<file path="src/rtl/run_code_pkg.sv">
// Shared definitions for the run-code line (transmitter and receiver).
// Holds the FSM state encoding, default run lengths and the bit -> run
// length mapping so both ends of the line agree on the symbol format.
package run_code_pkg;

  typedef enum logic [1:0] {
    IDLE = 2'd0,
    RUN  = 2'd1,
    TERM = 2'd2,
    GAP  = 2'd3
  } state_e;

  localparam int unsigned SHORT_RUN_DEF = 2;
  localparam int unsigned LONG_RUN_DEF  = 4;

  // Number of ones that encode one data bit.
  function automatic int unsigned run_len(input logic b,
                                          input int unsigned short_run = SHORT_RUN_DEF,
                                          input int unsigned long_run  = LONG_RUN_DEF);
    return b ? long_run : short_run;
  endfunction

endpackage

</file>
<file path="src/rtl/run_code_counter.sv">
// Loadable down-counter used for run lengths and the inter-byte gap.
// Ports:
//   clk, rst   : clock, synchronous active-high reset
//   load       : load load_val (has priority over en)
//   en         : count down by one, saturating at zero
//   load_val   : value loaded on load
//   zero       : count is zero (last cycle of the timed interval)
module run_code_counter #(
  parameter int unsigned CNT_W = 5
) (
  input  logic             clk,
  input  logic             rst,
  input  logic             load,
  input  logic             en,
  input  logic [CNT_W-1:0] load_val,
  output logic             zero
);

  logic [CNT_W-1:0] cnt;

  always_ff @(posedge clk) begin
    if (rst)               cnt <= '0;
    else if (load)         cnt <= load_val;
    else if (en && !zero)  cnt <= cnt - 1'b1;
  end

  assign zero = (cnt == '0);

endmodule

</file>
<file path="src/rtl/run_code_tx.sv">
// Serial run-length symbol transmitter.
// Takes a byte over DATA_VALID/DATA_READY and sends it MSB-first on BIT.
// Each data bit becomes a run of ones (SHORT_RUN for 0, LONG_RUN for 1)
// followed by exactly one zero; the line idles at zero.
// Optional feature macro RUNTX_GAP_EN: adds GAP_LEN idle zeros after each byte.
// Ports:
//   CLK, RESET  : clock, synchronous active-high reset
//   DATA        : byte to send, taken when DATA_VALID && DATA_READY
//   DATA_VALID  : producer has a byte
//   DATA_READY  : a byte can be taken this cycle
//   BIT         : registered serial line
//   BUSY        : byte or gap in progress
//   BYTE_DONE   : pulse on the final terminator zero of a byte
module run_code_tx
  import run_code_pkg::*;
#(
  parameter int unsigned SHORT_RUN = SHORT_RUN_DEF,
  parameter int unsigned LONG_RUN  = LONG_RUN_DEF,
  parameter int unsigned CNT_W     = 5,
  parameter int unsigned GAP_LEN   = 3
) (
  input  logic       CLK,
  input  logic       RESET,
  input  logic [7:0] DATA,
  input  logic       DATA_VALID,
  output logic       DATA_READY,
  output logic       BIT,
  output logic       BUSY,
  output logic       BYTE_DONE
);

  // The counter holds length-1, so every length must fit in CNT_W bits.
  // GAP_LEN is checked in both builds so the macro can be flipped freely.
  if (SHORT_RUN < 1 || LONG_RUN <= SHORT_RUN || LONG_RUN >= (1 << CNT_W)) begin : g_bad_run
    $error("run_code_tx: need 1 <= SHORT_RUN < LONG_RUN < 2**CNT_W");
  end
  if (GAP_LEN < 1 || GAP_LEN >= (1 << CNT_W)) begin : g_bad_gap
    $error("run_code_tx: need 1 <= GAP_LEN < 2**CNT_W");
  end

  state_e           state, state_n;
  logic [7:0]       shreg, shreg_n;
  logic [2:0]       idx;
  logic             final_sym;
  logic             accept;
  logic             cnt_load, cnt_en, cnt_zero;
  logic [CNT_W-1:0] cnt_val;

  assign final_sym = (idx == 3'd0);
  assign accept    = DATA_VALID && DATA_READY;

  // State register
  always_ff @(posedge CLK) begin
    if (RESET) state <= IDLE;
    else       state <= state_n;
  end

  // Next-state logic
  always_comb begin
    state_n = state;
    case (state)
      IDLE: if (accept) state_n = RUN;
      RUN:  if (cnt_zero) state_n = TERM;
      TERM: begin
        if (!final_sym)   state_n = RUN;
`ifdef RUNTX_GAP_EN
        else              state_n = GAP;
`else
        else if (accept)  state_n = RUN;
        else              state_n = IDLE;
`endif
      end
      GAP:  if (cnt_zero) state_n = accept ? RUN : IDLE;
      default:            state_n = IDLE;
    endcase
  end

  // Outputs decoded from state
  always_comb begin
    DATA_READY = 1'b0;
    BUSY       = 1'b1;
    BYTE_DONE  = 1'b0;
    case (state)
      IDLE: begin
        DATA_READY = 1'b1;
        BUSY       = 1'b0;
      end
      TERM: begin
        BYTE_DONE  = final_sym;
`ifndef RUNTX_GAP_EN
        // Final terminator doubles as the accept slot for the next byte.
        DATA_READY = final_sym;
`endif
      end
      GAP:     DATA_READY = cnt_zero;
      default: ;
    endcase
  end

  // Shift register / counter control. The counter is loaded with the
  // length of the symbol that starts next cycle, taken from the MSB of
  // the shift register value that will hold then.
  always_comb begin
    shreg_n  = shreg;
    cnt_load = 1'b0;
    cnt_val  = '0;
    if (accept)
      shreg_n = DATA;
    else if (state == TERM && !final_sym)
      shreg_n = {shreg[6:0], 1'b0};

    if (accept || (state == TERM && !final_sym)) begin
      cnt_load = 1'b1;
      cnt_val  = CNT_W'(run_len(shreg_n[7], SHORT_RUN, LONG_RUN) - 1);
    end
`ifdef RUNTX_GAP_EN
    else if (state == TERM) begin
      cnt_load = 1'b1;
      cnt_val  = CNT_W'(GAP_LEN - 1);
    end
`endif
    cnt_en = (state == RUN) || (state == GAP);
  end

  always_ff @(posedge CLK) begin
    if (RESET) begin
      shreg <= '0;
      idx   <= '0;
      BIT   <= 1'b0;
    end else begin
      shreg <= shreg_n;
      if (accept)                          idx <= 3'd7;
      else if (state == TERM && !final_sym) idx <= idx - 3'd1;
      // Registered line: high exactly in the cycles spent in RUN.
      BIT <= (state_n == RUN);
    end
  end

  run_code_counter #(.CNT_W(CNT_W)) u_cnt (
    .clk      (CLK),
    .rst      (RESET),
    .load     (cnt_load),
    .en       (cnt_en),
    .load_val (cnt_val),
    .zero     (cnt_zero)
  );

endmodule

</file>
<file path="config.mk">
export PLATFORM = ihp-sg13g2
export DESIGN_NAME = run_code_tx
export DESIGN_NICKNAME = d
export VERILOG_FILES = /design/src/rtl/run_code_pkg.sv /design/src/rtl/run_code_counter.sv /design/src/rtl/run_code_tx.sv
export SDC_FILE = /design/constraint.sdc
export NUM_CORES = 1
export LEC_CHECK = 0
export BUFFER_PORTS_ARGS = -buffer_cell sg13g2_buf_4
export CORE_AREA = 25 25 88 91
export DETAILED_ROUTE_END_ITERATION = 10
export DIE_AREA = 0 0 113 116
export HOLD_SLACK_MARGIN = 0.08
export PLACE_DENSITY = 0.8
export SLEW_MARGIN = 15
export SYNTH_ARGS = -nofsm -noshare
export SYNTH_HDL_FRONTEND = slang
export SYNTH_SLANG_ARGS = --single-unit
</file>
<file path="constraint.sdc">
create_clock -name CLK -period 0.9 [get_ports CLK]
set_input_delay 0.09 -clock CLK [delete_from_list [all_inputs] [get_ports CLK]]
set_output_delay 0.09 -clock CLK [all_outputs]
set_load 0.02 [all_outputs]
</file>
==> impl_results.md <==
* Via Count at 1,038
* Yosys top cell by area: dfrbpq_1
* WL/cell at 20.7 um
* CP Launch Type: flop
* Die footprint at 0.0131 mm^2
* Mux contribution to synthesized area at 2.13%
* Remaining global-route overflow at 0
* R2r worst-path depth at 8
* Initial antenna violation count at 0
* Synth Cell Area at 0.00179 mm^2
* Peak supply drop at 9560 uV
* Cell variety after synth at 29
* Row count at 17
* Reg2Reg Setup Slack at -0.20 ns
* RR Endpoint: idx[2]
* CP Max Fanout at 3
* Delay-heaviest family, CP: simple AND/OR/NAND/NOR gates
* Crit path max-delay cell type: dfrbpq_2
* DRT Wirelength at 4.00 mm
* CTS sink cnt at 18
* DIE HEIGHT at 116 um
* Worst path bufs/invs at 3
* Status: finished with violations
* Worst hold path class: primary input to flop
* Largest net degree at the start of global routing at 8
* Endpoints failing hold at 0
* Vias in the first global route at 1,023
* YS warnings at 1
* Via-to-Cell Ratio at 5.38
* Worst-Skew Late Latency at 0.19 ns
* Port Buffer Count at 14
* Pins over their fanout limit at 0
* Clock-pin slew on the worst setup and hold paths at 0.06 ns
* Nets at 204
* Clock Root Buffer: buf_2
* Critical R2R Launch: u_cnt.cnt[4]
* Fmax at 913 MHz
* Die X at 113 um
* Ant diodes at 0
* Synth area leaders: dfrbpq_1, a21oi_1, o21ai_1
* Worst setup margin at -0.195 ns
* Crit path time final at 1.10 ns
* Share of layout cells above drive strength 1 at 32.6%
* CP required at 0.97 ns
* First-pass GRT wire length at 6.21 mm
* RSZ-0062 raised after global routing: true
* Clk buf depth at 2
* Final Max Slew Viols at 0
* RePlAce Congestion at 0.491
* Post-route ant nets at 0
* Worst Max-Slew Pin Slew at 0.174 ns
* FF+latch count, synth at 18
* Post-synthesis compound-gate area fraction at 16.5%
* Most common flop cell mapped by yosys: dfrbpq_1
* Rel. slew slack at 93.1%
* # Taps at 0
* Hold endpoint: idx[0]
* First drt pass iteration count at 4
* HP Start: DATA_VALID
* Setup crit start: u_cnt.cnt[4]
* Setup TNS at -2.64 ns
* Dpl hpwl at 2.69 mm
* Mapped Cells at 108
* DRC at 0
* CTS tree: built
* Worst Path Arrival at 1.16 ns
* Commonest cells in the netlist: dfrbpq_1, a21oi_1, o21ai_1
* Mean Syn Cell Area at 16.5 um^2
* Failing checks: negative setup slack
* CP Class: flop to flop
* Crit path cell chain: nor3_2 > nand3_1 > buf_2 > a21oi_2 > buf_1 > buf_2 > nand2_2 > a21oi_2
* Clock Skew at 0.00593 ns
* H-tree depth at 2
* Leakage power at 0.105 uW
* Largest family of logic cells by synthesized area: simple AND/OR/NAND/NOR gates
* Core area at 0.00401 mm^2
* Cts bufs inserted at 5
* Max stage delay on crit path at 0.20 ns
* Area share of the largest cell type after synthesis at 49.4%
* WHS Path Cells at 3
* Setup crit end kind: flop
* Starting density of the core at 44.5%
* # IOs at 15
* Xor/xnor share of the synthesized area at 0.813%
* # setup viols final at 20
* Synth-to-layout area growth at 49.7%
* Overall routing resource usage at 4.32%
* Max Cap Viol at 0
* Initial DRC count at 102
* Final worst-path cycle share at 122%
* Sequential-to-total area share from yosys stat at 49.4%
* Pwr per Cell Area at 703 mW/mm^2
* Simple-Gate Fraction of Synth Area at 24.0%
* Final Total Pwr at 1880 uW
* Top-count cell post-synth: dfrbpq_1
==> per-layer routing <==
layer,routed length (um),share of wire (%),vias up,GRT usage (%)
Metal5,0,0,-,0
Metal4,193,4.8,0,0
Metal3,1510,38,38,5.85
Metal2,2300,58,461,12.1
Metal1,-,-,539,-
==> state kept, by name, indices dropped and copies added (netlist names) <==
| register | count |
|---|---|
| u_cnt.cnt | 5 |
| BIT | 1 |
| idx | 3 |
| state | 2 |
| shreg | 7 |
==> per-stage QoR <==
stage / hold WS [ns] / cell area (um^2) / std cells / util [%] / worst slack, ns
after CTS: 0.0947 / 2600 / 190 / 64.9 / -0.135
final: 0.121 / 2670 / 193 / 66.7 / -0.195
after floorplan: 0.196 / 1910 / 125 / - / -0.0798
after global placement: 0.254 / 2280 / 165 / 56.9 / -0.0631
after detailed placement: 0.258 / 2280 / 165 / 56.9 / -0.107
after global routing: 0.112 / 2670 / 193 / 66.7 / -0.254
==> where the power goes <==
part | internal, uW | switching, uW | total (uW)
Clock | 117 | 177 | 294
Sequential | 1160 | 26.6 | 1180
Combinational | 207 | 192 | 399
Total | 1480 | 396 | 1880
==> layout by cell type (no fill, tap or decap), drive strengths merged <==
cell type,netlist,routed
o21ai,12,12
nand3,3,3
tiehi,1,18
mux2,2,2
nand2b,3,3
and4,1,1
nand2,3,3
nand4,2,2
nor2,11,11
nor4,1,1
buf,3,61
a21oi,12,12
or2,5,5
xnor2,1,1
a22oi,7,7
inv,10,12
nor3,4,4
and3,1,1
nor2b,5,5
dlygate4sd3,0,8
dfrbpq,18,18
nand3b,2,2
or3,1,1
==> cell families after synthesis <==
kind of cell / after synthesis
simple gates: 42
mux: 2
buf+inv: 13
xor+xnor: 1
other cells: 1
compound gates: 31
flops: 18
==> area by class of cell <==
class	instances	area [um^2]
inverter	10	54.4
clock inverter	2	10.9
tie	18	131
sequential	18	893
fill	189	1340
multi-input combinational	76	849
timing repair buffer	64	689
clock buffer	5	45.4
==> worst max path at each step <==
| stage | end | slack (ns) | cells after the start |
|---|---|---|---|
| 2_1_floorplan | u_cnt.cnt[0] | -0.08 | 7 |
| 3_3_place_gp | shreg[0] | -0.06 | 6 |
| 3_5_place_dp | shreg[2] | -0.11 | 6 |
| 4_1_cts | DATA_READY | -0.13 | 6 |
| 5_1_grt | idx[2] | -0.25 | 8 |
| 6_report | idx[2] | -0.20 | 8 |
==> tightest hold or removal path: cells and delay by family <==
family | cells | cell delay [ns]
compound gates | 1 | 0.06
buf+inv | 1 | 0.07
simple gates | 1 | 0.06
==> what timing repair did <==
action	in CTS	in global routing
cloned	0	0
gates resized for setup	14	17
hold buffers	8	0
hold endpoints to repair	10	0
pin swaps	19	9
setup buffers	13	5
endpoints found under the setup margin	18	21
Power figures use the tool's default switching activity.
